File: config.mk
export PLATFORM = asap7
export DESIGN_NAME = data_c_width_combin_flat
export DESIGN_NICKNAME = d
export VERILOG_FILES = /design/src/rtl/data_c_width_combin_if.sv /design/src/rtl/data_c_width_combin.sv /design/src/flat_wrapper.sv
export SDC_FILE = /design/constraint.sdc
export NUM_CORES = 1
export LEC_CHECK = 0
export ABC_AREA = 1
export BUFFER_PORTS_ARGS = -buffer_cell BUFx2_ASAP7_75t_R
export CAP_MARGIN = 5
export CORE_MARGIN = 2
export CORE_UTILIZATION = 48
export CORNER = TC
export DETAILED_ROUTE_END_ITERATION = 10
export GPL_TIMING_DRIVEN = 0
export PLACE_DENSITY = 0.76
export SKIP_LAST_GASP = 1
export SYNTH_ARGS = -nofsm -noshare
export SYNTH_HDL_FRONTEND = slang
export SYNTH_SLANG_ARGS = --single-unit
File: constraint.sdc
# times in ps, capacitances in fF
create_clock -name clock -period 490 [get_ports clock]
set_clock_uncertainty 10 [all_clocks]
set_input_delay 49 -clock clock [delete_from_list [all_inputs] [get_ports clock]]
set_output_delay 49 -clock clock [all_outputs]
set_load 1 [all_outputs]
File: src/rtl/data_c_width_combin_if.sv
// rtl/data_c_width_combin_if.sv - stream and flush signals for the width combiner
//
// Bundles the narrow input beat stream, the flush request and the wide output
// word stream of data_c_width_combin.
//   in_valid / in_data / in_ready       narrow beat handshake (ISIZE bits)
//   flush                               level request to emit a partial word
//   out_valid / out_data / out_cnt      packed word (ISIZE*NUM bits) and beat count
//   out_ready                           downstream accept
// Modports:
//   master - the upstream producer / downstream consumer side (drives beats, out_ready)
//   slave  - the combiner itself
interface data_c_width_combin_if #(
    parameter int ISIZE = 8,
    parameter int NUM   = 4
);
    localparam int OSIZE = ISIZE * NUM;
    localparam int CW    = $clog2(NUM + 1);

    logic             in_valid;
    logic [ISIZE-1:0] in_data;
    logic             in_ready;
    logic             flush;
    logic             out_valid;
    logic [OSIZE-1:0] out_data;
    logic [CW-1:0]    out_cnt;
    logic             out_ready;

    modport master (
        output in_valid,
        output in_data,
        input  in_ready,
        output flush,
        input  out_valid,
        input  out_data,
        input  out_cnt,
        output out_ready
    );

    modport slave (
        input  in_valid,
        input  in_data,
        output in_ready,
        input  flush,
        output out_valid,
        output out_data,
        output out_cnt,
        input  out_ready
    );
endinterface

File: src/rtl/data_c_width_combin.sv
// rtl/data_c_width_combin.sv - packs NUM narrow stream beats into one wide word
//
// Accumulates NUM consecutive ISIZE-bit beats, first beat in the MSB lane, and
// presents the (ISIZE*NUM)-bit word on a registered output stage. A flush
// request emits whatever has been gathered so far with the unused lanes zeroed.
// One beat per cycle is accepted whenever the output stage is empty or draining.
// Ports:
//   clock  - rising-edge clock
//   rst_n  - asynchronous active-low reset
//   bus    - slave side of data_c_width_combin_if (beats in, words out, flush)
module data_c_width_combin #(
    parameter int ISIZE = 8,
    parameter int NUM   = 4
) (
    input  logic                   clock,
    input  logic                   rst_n,
    data_c_width_combin_if.slave   bus
);
    localparam int OSIZE = ISIZE * NUM;
    localparam int CW    = $clog2(NUM + 1);

    logic [OSIZE-1:0] acc;
    logic [CW-1:0]    cnt;
    logic             out_valid_q;
    logic [OSIZE-1:0] out_data_q;
    logic [CW-1:0]    out_cnt_q;

    logic             in_ready;
    logic             acc_en;
    logic             flush_en;
    logic [CW-1:0]    n_eff;
    logic             complete;
    logic             emit;
    logic [OSIZE-1:0] acc_ins;

    // The output register may take a new word only if it is empty or being
    // drained this very cycle; this is the only comb path (out_ready -> in_ready).
    assign in_ready = !out_valid_q || bus.out_ready;
    assign acc_en   = bus.in_valid && in_ready;
    assign flush_en = bus.flush && in_ready;

    // Beats held plus the one arriving now; cnt never exceeds NUM-1, so this
    // fits in CW bits.
    assign n_eff    = cnt + CW'(acc_en);
    assign complete = acc_en && (cnt == CW'(NUM - 1));
    assign emit     = complete || (flush_en && (n_eff != '0));

    // Accumulator with the current beat dropped into lane cnt (lane 0 = MSBs).
    // Lanes past cnt are always zero because acc is cleared on every emit, which
    // gives the zero padding of a flushed partial word for free.
    always_comb begin
        acc_ins = acc;
        for (int i = 0; i < NUM; i++) begin
            if (acc_en && (cnt == CW'(i))) begin
                acc_ins[(NUM-1-i)*ISIZE +: ISIZE] = bus.in_data;
            end
        end
    end

    always_ff @(posedge clock or negedge rst_n) begin
        if (!rst_n) begin
            acc         <= '0;
            cnt         <= '0;
            out_valid_q <= 1'b0;
            out_data_q  <= '0;
            out_cnt_q   <= '0;
        end else begin
            if (emit) begin
                // Replaces any word draining this cycle: back-to-back, no bubble.
                out_valid_q <= 1'b1;
                out_data_q  <= acc_ins;
                out_cnt_q   <= n_eff;
                acc         <= '0;
                cnt         <= '0;
            end else begin
                if (acc_en) begin
                    acc <= acc_ins;
                    cnt <= cnt + CW'(1);
                end
                if (out_valid_q && bus.out_ready) begin
                    out_valid_q <= 1'b0;
                    out_data_q  <= '0;
                    out_cnt_q   <= '0;
                end
            end
        end
    end

    assign bus.in_ready  = in_ready;
    assign bus.out_valid = out_valid_q;
    assign bus.out_data  = out_data_q;
    assign bus.out_cnt   = out_cnt_q;

`ifndef SYNTHESIS
    // Stall must freeze the output word.
    property p_stall_hold;
        @(posedge clock) disable iff (!rst_n)
            (out_valid_q && !bus.out_ready) |=> (out_valid_q && $stable(out_data_q) && $stable(out_cnt_q));
    endproperty
    a_stall_hold: assert property (p_stall_hold);

    // Beat counter stays below NUM.
    property p_cnt_range;
        @(posedge clock) disable iff (!rst_n) cnt < CW'(NUM);
    endproperty
    a_cnt_range: assert property (p_cnt_range);
`endif
endmodule

File: src/flat_wrapper.sv
// flat-port wrapper written by rule: the top's interface ports become plain ports
module data_c_width_combin_flat 
#(
    parameter int ISIZE = 8,
    parameter int NUM   = 4
)
  (clock, rst_n, bus_in_valid, bus_in_data, bus_in_ready, bus_flush, bus_out_valid, bus_out_data, bus_out_cnt, bus_out_ready);
  data_c_width_combin_if #(.ISIZE(ISIZE), .NUM(NUM)) bus_i ();
  input  logic clock;
  input  logic rst_n;
  input wire logic [$bits(bus_i.in_valid)-1:0] bus_in_valid;
  input wire logic [$bits(bus_i.in_data)-1:0] bus_in_data;
  output wire logic [$bits(bus_i.in_ready)-1:0] bus_in_ready;
  input wire logic [$bits(bus_i.flush)-1:0] bus_flush;
  output wire logic [$bits(bus_i.out_valid)-1:0] bus_out_valid;
  output wire logic [$bits(bus_i.out_data)-1:0] bus_out_data;
  output wire logic [$bits(bus_i.out_cnt)-1:0] bus_out_cnt;
  input wire logic [$bits(bus_i.out_ready)-1:0] bus_out_ready;
  assign bus_i.in_valid = bus_in_valid;
  assign bus_i.in_data = bus_in_data;
  assign bus_in_ready = bus_i.in_ready;
  assign bus_i.flush = bus_flush;
  assign bus_out_valid = bus_i.out_valid;
  assign bus_out_data = bus_i.out_data;
  assign bus_out_cnt = bus_i.out_cnt;
  assign bus_i.out_ready = bus_out_ready;
  data_c_width_combin #(.ISIZE(ISIZE), .NUM(NUM)) u_core (.clock(clock), .rst_n(rst_n), .bus(bus_i));
endmodule
**Word level (Yosys, flattened, before mapping)**

Cells that the tools add are included.

- Reduce and logical (&&, ||, !) cells: 15
- $mul: 0
- $lt $le $gt $ge: 0
- Equal/unequal tests: 3
- Divide/modulo/power cells: 0
- Add/subtract/negate cells: 2
- Multiplexer cells: 14
- Bitwise gates (word level): 0
- Shift operators: 0

Operators with widths:

| kind | count |
|---|---|
| two-way mux 32 bit | 4 |
| two-way mux 8 bit | 4 |
| two-way mux 3 bit | 4 |
| logical AND 1 bit | 8 |
| == test 3 x 2 -> 1 bit (second input constant) | 2 |
| nonzero test 2 bit | 2 |
| adder 3 x 1 -> 3 bit | 1 |
| adder 3 x 1 -> 3 bit (second input constant) | 1 |
| == test 3 x 1 -> 1 bit (second input constant) | 1 |
| zero test 3 bit | 1 |
| nonzero test 3 bit | 1 |
| logical OR 1 bit | 2 |
| two-way mux 1 bit | 2 |
| zero test 1 bit | 1 |

- Memory bits (writable): 0
- Word-level logic and storage cells: 39
- Memories: 0
- Register bits: 71
- Output and inout bits: 37
- Latch bits: 0
- Memory bits (read-only): 0

**Logic depth before layout (Yosys ltp)**

Gate-level depths: netlist of the first run.

- Depth after elaboration: 8
- Depth in mapped cells: 11
- Mapped depth without buffers: 9

**Least setup slack after synthesis of the first run**

Ideal clock, no wire load.

- Kind: register to register
- Start: reg u_core.cnt[1]
- End: reg u_core.out_cnt_q[0], in the netlist u_core.bus.out_cnt[0]
- Clock period less this slack: 358.3 ps
- Setup slack: 131.7 ps
- Data arrival time: 321.3 ps
- Required time: 453.1 ps
- Stages on the path, launching flop included: 10
- Cell sequence: DFFASRHQNx1 > INVx2 > NAND2x2 > NOR2x1 > NAND2x2 > NAND2x1 > OAI21x1 > NAND3x2 > BUFx6f > OAI21x1

- Longest elaborated chain between the ends: 5
- Elaborated cells between the ends (all ways): 8

Ends and longest elaborated chain:

| item | RTL line | RTL |
|---|---|---|
| start, declared | data_c_width_combin.sv:23 | `logic [CW-1:0] cnt;` |
| start signal, assigned | data_c_width_combin.sv:78 | `cnt <= cnt + CW'(1);` |
| adder 3 x 1 -> 3 bit | data_c_width_combin.sv:44 | `assign n_eff = cnt + CW'(acc_en);` |
| nonzero test 3 bit | data_c_width_combin.sv:46 | `assign emit = complete \|\| (flush_en && (n_eff != '0));` |
| logical AND 1 bit | data_c_width_combin.sv:46 |  |
| logical OR 1 bit * | data_c_width_combin.sv:46 |  |
| two-way mux 3 bit / nonzero test 2 bit (equally long branches) | -- |  |
| end signal, assigned | data_c_width_combin.sv:72 | `out_cnt_q <= n_eff;` |
| end, declared | data_c_width_combin.sv:26 | `logic [CW-1:0] out_cnt_q;` |

Mark *: on every way between the ends. The rest lies on a longest branch, timed or not.
A chain may end at the register's enable or synchronous reset.

**Final worst setup path of the first run**

- Start: reg u_core.cnt[1]
- End: reg u_core.out_data_q[11], in the netlist u_core.bus.out_data[11]

- Longest elaborated chain between the ends: 5
- Elaborated cells between the ends (all ways): 11

Ends and longest elaborated chain:

| item | RTL line | RTL |
|---|---|---|
| adder 3 x 1 -> 3 bit | data_c_width_combin.sv:44 |  |
| nonzero test 3 bit | data_c_width_combin.sv:46 |  |
| logical AND 1 bit | data_c_width_combin.sv:46 |  |
| logical OR 1 bit | data_c_width_combin.sv:46 |  |
| two-way mux 32 bit / nonzero test 2 bit (equally long branches) | -- |  |
| end signal, assigned | data_c_width_combin.sv:71 | `out_data_q <= acc_ins;` |
| end, declared | data_c_width_combin.sv:25 | `logic [OSIZE-1:0] out_data_q;` |

Parallel ways exist; a longest one is shown, timed or not.

==> results of run 1 <==
-- logic make-up after synthesis --
kind of cell	count (synthesis)	share of synthesized area, %
compound gates	113	24.5
xor+xnor	3	0.926
buf+inv	66	7.38
flops	71	51.8
other cells	1	0.0842
simple gates	85	15.3
-- power by group through the flow --
stage | logic (mW) | clock network, mW | registers (mW)
6_report | 0.332 | 0.112 | 0.249
5_1_grt | 0.353 | 0.118 | 0.253
4_1_cts | 0.333 | 0.112 | 0.250
3_5_place_dp | 0.333 | 0 | 0.255
3_3_place_gp | 0.328 | 0 | 0.254
2_1_floorplan | 0.266 | 0 | 0.251
-- area by class of cell --
class                           instances  area (sq um)  area share [%]
Sequential cell                        71          26.9            42.5
Multi-Input combinational cell        201          21.1            33.4
Timing Repair Buffer                   55          4.51            7.12
Tie cell                               71          3.11            4.91
Tap cell                               74          2.16            3.41
Inverter                               46          2.08            3.30
Buffer                                 20          1.75            2.77
Clock buffer                           14          1.52            2.40
Clock inverter                          1        0.0875           0.138
-- worst min-delay path by stage --
stage / cells past startpoint / from / slack, ps / to
2_1_floorplan: 0 / rst_n / 18 / u_core.acc[0]
3_3_place_gp: 1 / u_core.bus.out_data[22] / 46 / u_core.bus.out_data[22]
3_5_place_dp: 1 / u_core.bus.out_data[29] / 47 / u_core.bus.out_data[29]
4_1_cts: 3 / bus_flush / 0.06 / u_core.cnt[0]
5_1_grt: 3 / bus_out_ready / 2 / u_core.bus.out_valid
6_report: 3 / bus_out_ready / 8 / u_core.bus.out_valid
-- registers in the layout, indices dropped and copies added, names as in the netlist --
| signal | cells |
|---|---|
| u_core.acc | 32 |
| u_core.bus.out_data | 32 |
| u_core.cnt | 3 |
| u_core.bus.out_cnt | 3 |
| u_core.bus.out_valid | 1 |
-- stage by stage --
| stage | worst slack (ps) | hold WS, ps | instances | utilization (%) | area, sq um |
|---|---|---|---|---|---|
| 6_report | 88.3 | 7.84 | 553 | 61.4 | 63.3 |
| 5_1_grt | 68.6 | 2.04 | 553 | 61.4 | 63.3 |
| 4_1_cts | 90.6 | 0.0577 | 547 | 60.5 | 62.3 |
| 3_5_place_dp | 90.6 | 46.6 | 532 | 58.9 | 60.7 |
| 3_3_place_gp | 93.6 | 46.0 | 532 | 58.9 | 60.7 |
| 2_1_floorplan | 132 | 17.8 | 409 | - | 55.0 |
-- what timing repair did --
action / 4_1_cts / 5_1_grt
hold buffers: 0 / 4
resized for setup: 0 / 0
endpoints found under the hold margin: 0 / 12
-- placed cells by master (no fill, tap or decap), types with 4 or more instances in the layout --
cell	n
AO21x1	7
INVx1	42
NOR2x1	25
AOI21x1	12
OAI21x1	75
OA21x2	19
AND3x1	26
BUFx6f	4
TIEHIx1	71
BUFx2	79
DFFASRHQNx1	71
NAND2x1	25
-- per-layer routing --
layer	wire length (um)	global-route usage [%]
M7	0	0
M6	0	0
M5	29	1.80
M4	95	1.93
M3	482	11.4
M2	361	13.8
-- worst max-delay path: cells and delay by family, from the launching register on --
| kind | cells | cell delay, ps |
|---|---|---|
| buffers and inverters | 2 | 64 |
| AO/OA/AOI/OAI | 2 | 73 |
| flip-flops | 1 | 84 |
| AND/OR/NAND/NOR | 5 | 143 |
==> summary.txt, run 1 <==
status: completed
clock sinks: 71
Mapped Cells: 339
Power Density: 11000 mW/mm^2
crit-path cells: INVx2 -> NAND2x2 -> NOR2x1 -> NAND2x2 -> NAND2x1 -> OAI21x1 -> NAND3x2 -> BUFx6f -> OAI21x1
Worst path max stage delay: 84 ps
clk root buf: BUFx2
Core Region: 103 sq um
global-route wire length before repair: 1610 um
Synth Flop Type: DFFASRHQNx1
detail-routed via count per cell: 6.28
Final setup viols: 0
Vert. Die Dim: 14.4 um
end point of the critical path: u_core.bus.out_data[11]
vias in the first global route: 3125
clock-pin slew on the worst setup and hold paths: 33 ps
Synth top cells by count: 75 x OAI21x1, 71 x DFFASRHQNx1, 42 x INVx1, 26 x AND3x1
Setup Buffers After CTS: 0
register area share after synthesis: 51.8%
Final Cycle Share: 82.0%
ratio of cells with drive above 1 in the final layout: 25.5%
Syn-to-layout area delta: 21.8%
Avg Cell Area, Syn: 0.153 sq um
Yosys cell types: 21
H-tree lvl count: 3
Fillers: 584
Worst setup SP type: flip-flop
Synth Register Bits: 71
Mapped Area: 51.9 sq um
Net Sw Frac: 41.0%
power share of the combinational group: 47.9%
# IOs: 50
first-pass detailed-route iteration total: 2
drt initial violations: 89
YS warnings: 1
largest net degree at the start of global routing: 72
CTS tree: done
Remaining Overflow, GRT: 0
Clk network pwr share: 16.2%
Max IR drop VDD: 3710 uV
DR WL/cell: 1.75 um
final max-slew violation count: 0
reg2reg path depth: 9
post-synth top area share: 51.8%
post-DP HPWL: 742 um
Critical R2R Capture: u_core.bus.out_data[11]
Tot Pwr: 0.693 mW
Lkg Pwr: 42.7 nW
WP data required: 524 ps
All-Layer GR Usage: 5.92%
worst setup path startpoint: u_core.cnt[1]
number of port buffers: 49
n_diodes: 0
Placer Congestion: 0.560
Synth area leader: DFFASRHQNx1
CP endpoint kind: flip-flop
Rel. slew slack: 64.3%
Max-cap violations: 0
DRC: 0
critical path's slowest cell: DFFASRHQNx1
WL final: 968 um
Vias: 3475
top cells by area, synth: DFFASRHQNx1 52%, OAI21x1 17%, AND3x1 4.4%
worst hold-check path type: primary input to flip-flop
Synth async-reset ratio: 100%
Fin. Hold Viols: 0
RSZ-0062 raised after global routing: false
std cell rows: 37
clock tree buffer depth: 2
Crit Path Class: flip-flop to flip-flop
Initial Util: 50.4%
Flop pwr share: 36.0%
min Tclk post-route: 402 ps
Die X: 14.4 um
Sw Pwr: 0.284 mW
most numerous cell in the Yosys netlist: OAI21x1
Critical Path AT: 435 ps
worst reg2reg startpoint: u_core.cnt[1]
ANT nets after route: 0
fin nets: 488
worst skew pair latency: 64 ps
CTS Buf Count: 9
Max FO, Critical Path: 10
Total Neg Setup Slack: 0 ps
FF-to-FF setup slack: 88 ps
worst slew pin tran: 114 ps
FMAX: 2.49 GHz
Pint: 0.409 mW
Die ar.: 207 sq um
Power figures use the tool's default switching activity.
==> inputs of run 2 (changes only) <==
--- a/config.mk
+++ b/config.mk
@@ -5,7 +5,7 @@
 export SDC_FILE = /design/constraint.sdc
 export NUM_CORES = 1
 export LEC_CHECK = 0
-export ABC_AREA = 1
+export ABC_AREA = 0
 export BUFFER_PORTS_ARGS = -buffer_cell BUFx2_ASAP7_75t_R
 export CAP_MARGIN = 5
 export CORE_MARGIN = 2
==> constraint.sdc (replaced) <==
# times in ps, capacitances in fF
create_clock -name clock -period 400 [get_ports clock]
set_clock_uncertainty 10 [all_clocks]
set_input_delay 40 -clock clock [delete_from_list [all_inputs] [get_ports clock]]
set_output_delay 40 -clock clock [all_outputs]
set_load 1 [all_outputs]
==> summary.txt, run 2 <==
Avg Cell Area, Syn: 0.153 sq um
crit path buf inv count: 3
Max-cap violations: 0
CTS Buf Count: 9
WP data required: 437 ps
status: completed
Mapped Cells: 324
Hold Buf Count CTS: 11
adder-cell share of the synthesized area: 0%
CTS tree: done
n_diodes: 0
Power Density: 10100 mW/mm^2
power share of the combinational group: 41.4%
Setup Buffers After CTS: 0
Crit Path Class: flip-flop to flip-flop
clk root buf: BUFx2
Final Cycle Share: 84.9%
final max-slew violation count: 0
worst hold-check path type: primary input to flip-flop
critical path's slowest cell: DFFASRHQNx1
Net Sw Frac: 36.9%
drt initial violations: 139
Synth Register Bits: 71
Synth async-reset ratio: 100%
global-route wire length before repair: 1650 um
Rel. slew slack: 60.0%
Pint: 0.394 mW
Critical Path AT: 376 ps
All-Layer GR Usage: 6.54%
CP dominant cell by count: BUFx2
min Tclk post-route: 339 ps
Sw Pwr: 0.230 mW
reg2reg path depth: 6
worst skew pair latency: 66 ps
Fin. Hold Viols: 0
worst slew pin tran: 128 ps
post-synthesis xor/xnor area fraction: 0.648%
# IOs: 50
complex-gate fraction of the synthesized area: 21.4%
YS warnings: 1
Mapped Area: 49.5 sq um
ANT nets after route: 0
std cell rows: 37
Post-CTS Resized: 0
H-tree lvl count: 3
clock-pin slew on the worst setup and hold paths: 36 ps
ratio of cells with drive above 1 in the final layout: 28.8%
number of port buffers: 49
post-DP HPWL: 739 um
CP endpoint kind: flip-flop
top cells by area, synth: DFFASRHQNx1 54%, AO32x1 7.8%, INVx1 5.1%
first-pass detailed-route iteration total: 6
Die ar.: 200 sq um
Final setup viols: 0
DR WL/cell: 1.91 um
Die X: 14.2 um
Synth area leader: DFFASRHQNx1
largest net degree at the start of global routing: 72
worst setup path startpoint: u_core.cnt[2]
hold path cells: 3
FF-to-FF setup slack: 61 ps
most common cell after layout, fill and taps aside: BUFx2
Synth Flop Type: DFFASRHQNx1
WL final: 1050 um
post-synth top area share: 54.4%
Remaining Overflow, GRT: 0
crit-path cells: INVx1 -> BUFx2 -> OR2x2 -> BUFx2 -> AND3x1 -> AO32x1
routed wl M4: 124 um
Core Region: 101 sq um
clock tree buffer depth: 2
Vert. Die Dim: 14.2 um
CP delay by family, top: buffers and inverters
fin nets: 484
detail-routed via count per cell: 6.41
Max IR drop VDD: 3370 uV
Vias: 3525
commonest non-fill, non-tap cells in the layout: 81 x BUFx2, 71 x DFFASRHQNx1, 71 x TIEHIx1
hold_ws: 6.21 ps
Initial Util: 49.1%
post-synthesis simple-gate area fraction: 14.5%
Max FO, Critical Path: 10
Placer Congestion: 0.532
Lkg Pwr: 42.9 nW
vias in the first global route: 3210
clock sinks: 71
hold endpoint: u_core.bus.out_valid
largest family of logic cells by synthesized area: compound AO/OA/AOI/OAI gates
register area share after synthesis: 54.4%
RSZ-0062 raised after global routing: false
Critical R2R Capture: u_core.acc[15]
Fillers: 537
Worst setup SP type: flip-flop
Syn-to-layout area delta: 24.6%
Routed M2 length: 382 um
Worst path max stage delay: 87 ps
Flop pwr share: 35.6%
WL M3: 501 um
worst reg2reg startpoint: u_core.cnt[2]
Clk network pwr share: 23.0%
Yosys cell types: 26
DRC: 0
FMAX: 2.95 GHz
most numerous cell in the Yosys netlist: DFFASRHQNx1
Total Neg Setup Slack: 0 ps
Synth top cells by count: 71 x DFFASRHQNx1, 58 x INVx1, 33 x AO32x1, 28 x AO21x1, 22 x NAND2x1
Hold Path Origin: bus_out_ready
[run 2: changes by cell type in the layout (fill, tap and decap cells not counted), moves of 4 or more]
cell	previous run	this run
OAI21x1	75	9
AO32x1	0	33
AO21x1	7	28
AND3x1	26	6
OR2x2	0	18
OA21x2	19	2
INVx1	42	58
AOI21x1	12	1
AO22x2	0	10
AO22x1	0	8
OR3x1	1	9
NOR2x1	25	19
BUFx6f	4	8
[run 2: how the worst max path moves through the flow]
stage                     slack, ps              to  cells after the start
after floorplan                  98  u_core.acc[16]                      7
final                            61  u_core.acc[15]                      6
after CTS                        63  u_core.acc[15]                      6
after global routing             52  u_core.acc[13]                      6
after detailed placement         70  u_core.acc[10]                      6
after global placement           73   u_core.acc[8]                      6
[run 2: cells by family after synthesis]
logic type | after synthesis
flops | 71
buf+inv | 76
xor+xnor | 2
other cells | 1
simple gates | 80
compound gates | 94
[run 2: per-stage QoR]
step | cells | utilization, % | setup WS (ps) | power (mW) | instance area [sq um]
after floorplan | 394 | - | 97.9 | 0.416 | 52.5
after global placement | 517 | 57.8 | 73.3 | 0.481 | 58.3
after detailed placement | 517 | 57.8 | 70.0 | 0.484 | 58.3
after CTS | 544 | 60.3 | 63.3 | 0.625 | 60.8
after global routing | 550 | 61.1 | 51.9 | 0.650 | 61.7
final | 550 | 61.1 | 60.5 | 0.624 | 61.7
[run 2: cell type report]
cell class	instances	area [sq um]	area share, %
plain buffers	18	1.92	3.12
clock buffers	13	1.47	2.39
clock inverters	3	0.233	0.378
inverters	58	2.54	4.11
multi-input cells	176	18.1	29.3
flip-flops and latches	71	26.9	43.7
well taps	74	2.16	3.50
tie cells	71	3.11	5.04
repair buffers	66	5.25	8.51
[run 2: per-layer routing]
metal	GRT usage, %	part of all wire [%]	vias to the layer above
M6	0	0.29	0
M2	15.0	36	1932
M3	12.5	48	226
M4	2.35	12	42
M1	-	-	1323
M5	2.31	3.6	2
M7	0	0	-
[run 2: worst reg2reg max path, stage delays in order, from the launching register on]
cell and delay [ps]:
DFFASRHQNx1 87, INVx1 23, BUFx2 37, OR2x2 33, BUFx2 41, AND3x1 52, AO32x1 36
[run 2: power by group through the flow]
| stage | clock network (mW) | logic [mW] | registers, mW |
|---|---|---|---|
| after CTS | 0.144 | 0.259 | 0.223 |
| after global routing | 0.151 | 0.275 | 0.224 |
| after detailed placement | 0 | 0.256 | 0.228 |
| after floorplan | 0 | 0.190 | 0.226 |
| after global placement | 0 | 0.254 | 0.227 |
| final | 0.143 | 0.259 | 0.222 |
==> inputs of run 3 (changes only) <==
--- a/config.mk
+++ b/config.mk
@@ -5,7 +5,7 @@
 export SDC_FILE = /design/constraint.sdc
 export NUM_CORES = 1
 export LEC_CHECK = 0
-export ABC_AREA = 0
+export ABC_AREA = 1
 export BUFFER_PORTS_ARGS = -buffer_cell BUFx2_ASAP7_75t_R
 export CAP_MARGIN = 5
 export CORE_MARGIN = 2
==> constraint.sdc (replaced) <==
# times in ps, capacitances in fF
create_clock -name clock -period 340 [get_ports clock]
set_clock_uncertainty 10 [all_clocks]
set_input_delay 34 -clock clock [delete_from_list [all_inputs] [get_ports clock]]
set_output_delay 34 -clock clock [all_outputs]
set_load 1 [all_outputs]
==> summary.txt, run 3 (synthesis results as in run 1) <==
CTS Buf Count: 9
Final Cycle Share: 96.6%
post-DP HPWL: 741 um
Routed M2 length: 375 um
Max FO, Critical Path: 10
Net Sw Frac: 41.0%
hold endpoint: u_core.bus.out_valid
All-Layer GR Usage: 6.00%
FMAX: 3.05 GHz
multi-input logic area: 21.1 sq um
Rel. slew slack: 73.2%
Vert. Die Dim: 14.4 um
ratio of cells with drive above 1 in the final layout: 28.3%
Hold Path Origin: bus_out_ready
final max-slew violation count: 0
reg2reg path depth: 10
detail-routed via count per cell: 6.09
Clk network pwr share: 14.8%
FF-to-FF setup slack: 12 ps
Worst setup SP type: flip-flop
Die ar.: 207 sq um
Power Density: 15500 mW/mm^2
Flop pwr share: 35.7%
Remaining Overflow, GRT: 0
Core Region: 103 sq um
min Tclk post-route: 328 ps
final core occ: 62.8%
DR WL/cell: 1.74 um
# IOs: 50
Placer Congestion: 0.561
global-route wire length before repair: 1640 um
Vias: 3483
most common cell after layout, fill and taps aside: BUFx2
n_diodes: 0
Crit Path Class: flip-flop to flip-flop
Initial Util: 50.4%
register area: 26.9 sq um
Max IR drop VDD: 5240 uV
Fillers: 561
WP data required: 373 ps
routed wl M4: 93 um
clock tree buffer depth: 2
worst skew pair latency: 64 ps
final worst slack: 11.6 ps
clock-pin slew on the worst setup and hold paths: 35 ps
power share of the combinational group: 49.5%
ANT nets after route: 0
std cell rows: 37
Critical R2R Capture: u_core.bus.out_data[14]
status: completed
worst hold-check path type: primary input to flip-flop
Pint: 0.592 mW
vias in the first global route: 3233
clock sinks: 71
DRC: 0
Die X: 14.4 um
Sw Pwr: 0.412 mW
CTS tree: done
Lkg Pwr: 44.8 nW
pre-CTS setup slack: -46.5 ps
clk root buf: BUFx2
Fin. Hold Viols: 0
H-tree lvl count: 3
largest net degree at the start of global routing: 72
first-pass detailed-route iteration total: 4
hold path cells: 4
drt initial violations: 77
CP endpoint kind: flip-flop
commonest non-fill, non-tap cells in the layout: 85 x BUFx2, 75 x OAI21x1, 71 x DFFASRHQNx1, 71 x TIEHIx1, 42 x INVx1
Max-cap violations: 0
WL M3: 489 um
fin nets: 507
Critical Path AT: 361 ps
number of port buffers: 49
Final setup viols: 0
worst slew pin tran: 85.8 ps
Syn-to-layout area delta: 24.7%
Tot Pwr: 1.00 mW
WL final: 995 um
worst reg2reg startpoint: u_core.cnt[0]
==> run 3: changes by cell type in the layout (fill, tap and decap cells not counted), moves of 4 or more <==
cell	change
AOI21x1	+11
OR2x2	-18
AND3x1	+20
OA21x2	+17
INVx1	-16
BUFx2	+4
OR3x1	-8
AO22x2	-10
AO22x1	-8
AO32x1	-33
NOR2x1	+6
AO21x1	-21
OAI21x1	+66
BUFx3	+10
==> run 3: power by group through the flow <==
stage | Sequential (mW) | Combinational, mW | Clock (mW)
3_3_place_gp | 0.366 | 0.474 | 0
4_1_cts | 0.359 | 0.496 | 0.151
2_1_floorplan | 0.362 | 0.385 | 0
3_5_place_dp | 0.368 | 0.479 | 0
5_1_grt | 0.363 | 0.527 | 0.160
6_report | 0.358 | 0.497 | 0.149
==> run 3: through the flow <==
stage	setup TNS [ps]	hold slack [ps]	area, sq um	cells
finish	0	8.82	64.7	572
CTS	0	0.481	63.5	562
global route	-0.561	3.62	64.7	572
detailed placement	-2222	46.6	60.7	532
global placement	-1905	46.0	60.7	532
floorplan	-182	2.84	55.0	409
==> run 3: cell type report <==
| type | count | area share (%) |
|---|---|---|
| multi-input combinational | 201 | 32.7 |
| sequential | 71 | 41.6 |
| timing repair buffer | 74 | 9.37 |
| clock inverter | 2 | 0.225 |
| clock buffer | 13 | 2.03 |
| tie | 71 | 4.80 |
| buffer | 20 | 2.81 |
| tap | 74 | 3.33 |
| inverter | 46 | 3.22 |
==> run 3: layer usage <==
layer	part of all wire, %	GRT usage, %
M7	0	0
M6	0	0
M5	3.6	2.07
M4	9.3	1.89
M3	49	11.7
M2	38	13.7
==> run 3: repair_timing <==
item                                    CTS  global route
setup buffers                             6             2
hold buffers                              9             6
gates resized for setup                   5             0
endpoints found under the hold margin    17            21
pin swaps                                 2             1
endpoints found under the setup margin   64             4
==> run 3: worst max-delay path by stage <==
stage	startpoint	slack, ps	to	cells past startpoint
after CTS	u_core.bus.out_valid	9	u_core.bus.out_data[25]	8
final	u_core.cnt[0]	12	u_core.bus.out_data[14]	10
after detailed placement	u_core.cnt[1]	-46	u_core.bus.out_cnt[0]	9
after global routing	u_core.cnt[0]	-0.3	u_core.bus.out_data[25]	12
after floorplan	u_core.cnt[1]	-6	u_core.bus.out_cnt[0]	9
after global placement	u_core.cnt[1]	-42	u_core.bus.out_cnt[0]	9
==> run 3: critical path, cell delays in order (launching register included) <==
cell	delay (ps)
DFFASRHQNx1	64
BUFx6f	24
INVx3	12
NAND2x2	18
NOR2x1	17
NAND2x2	21
NAND2x1	16
OAI21x1	36
NAND3x2	33
BUFx6f	34
OAI21x1	14
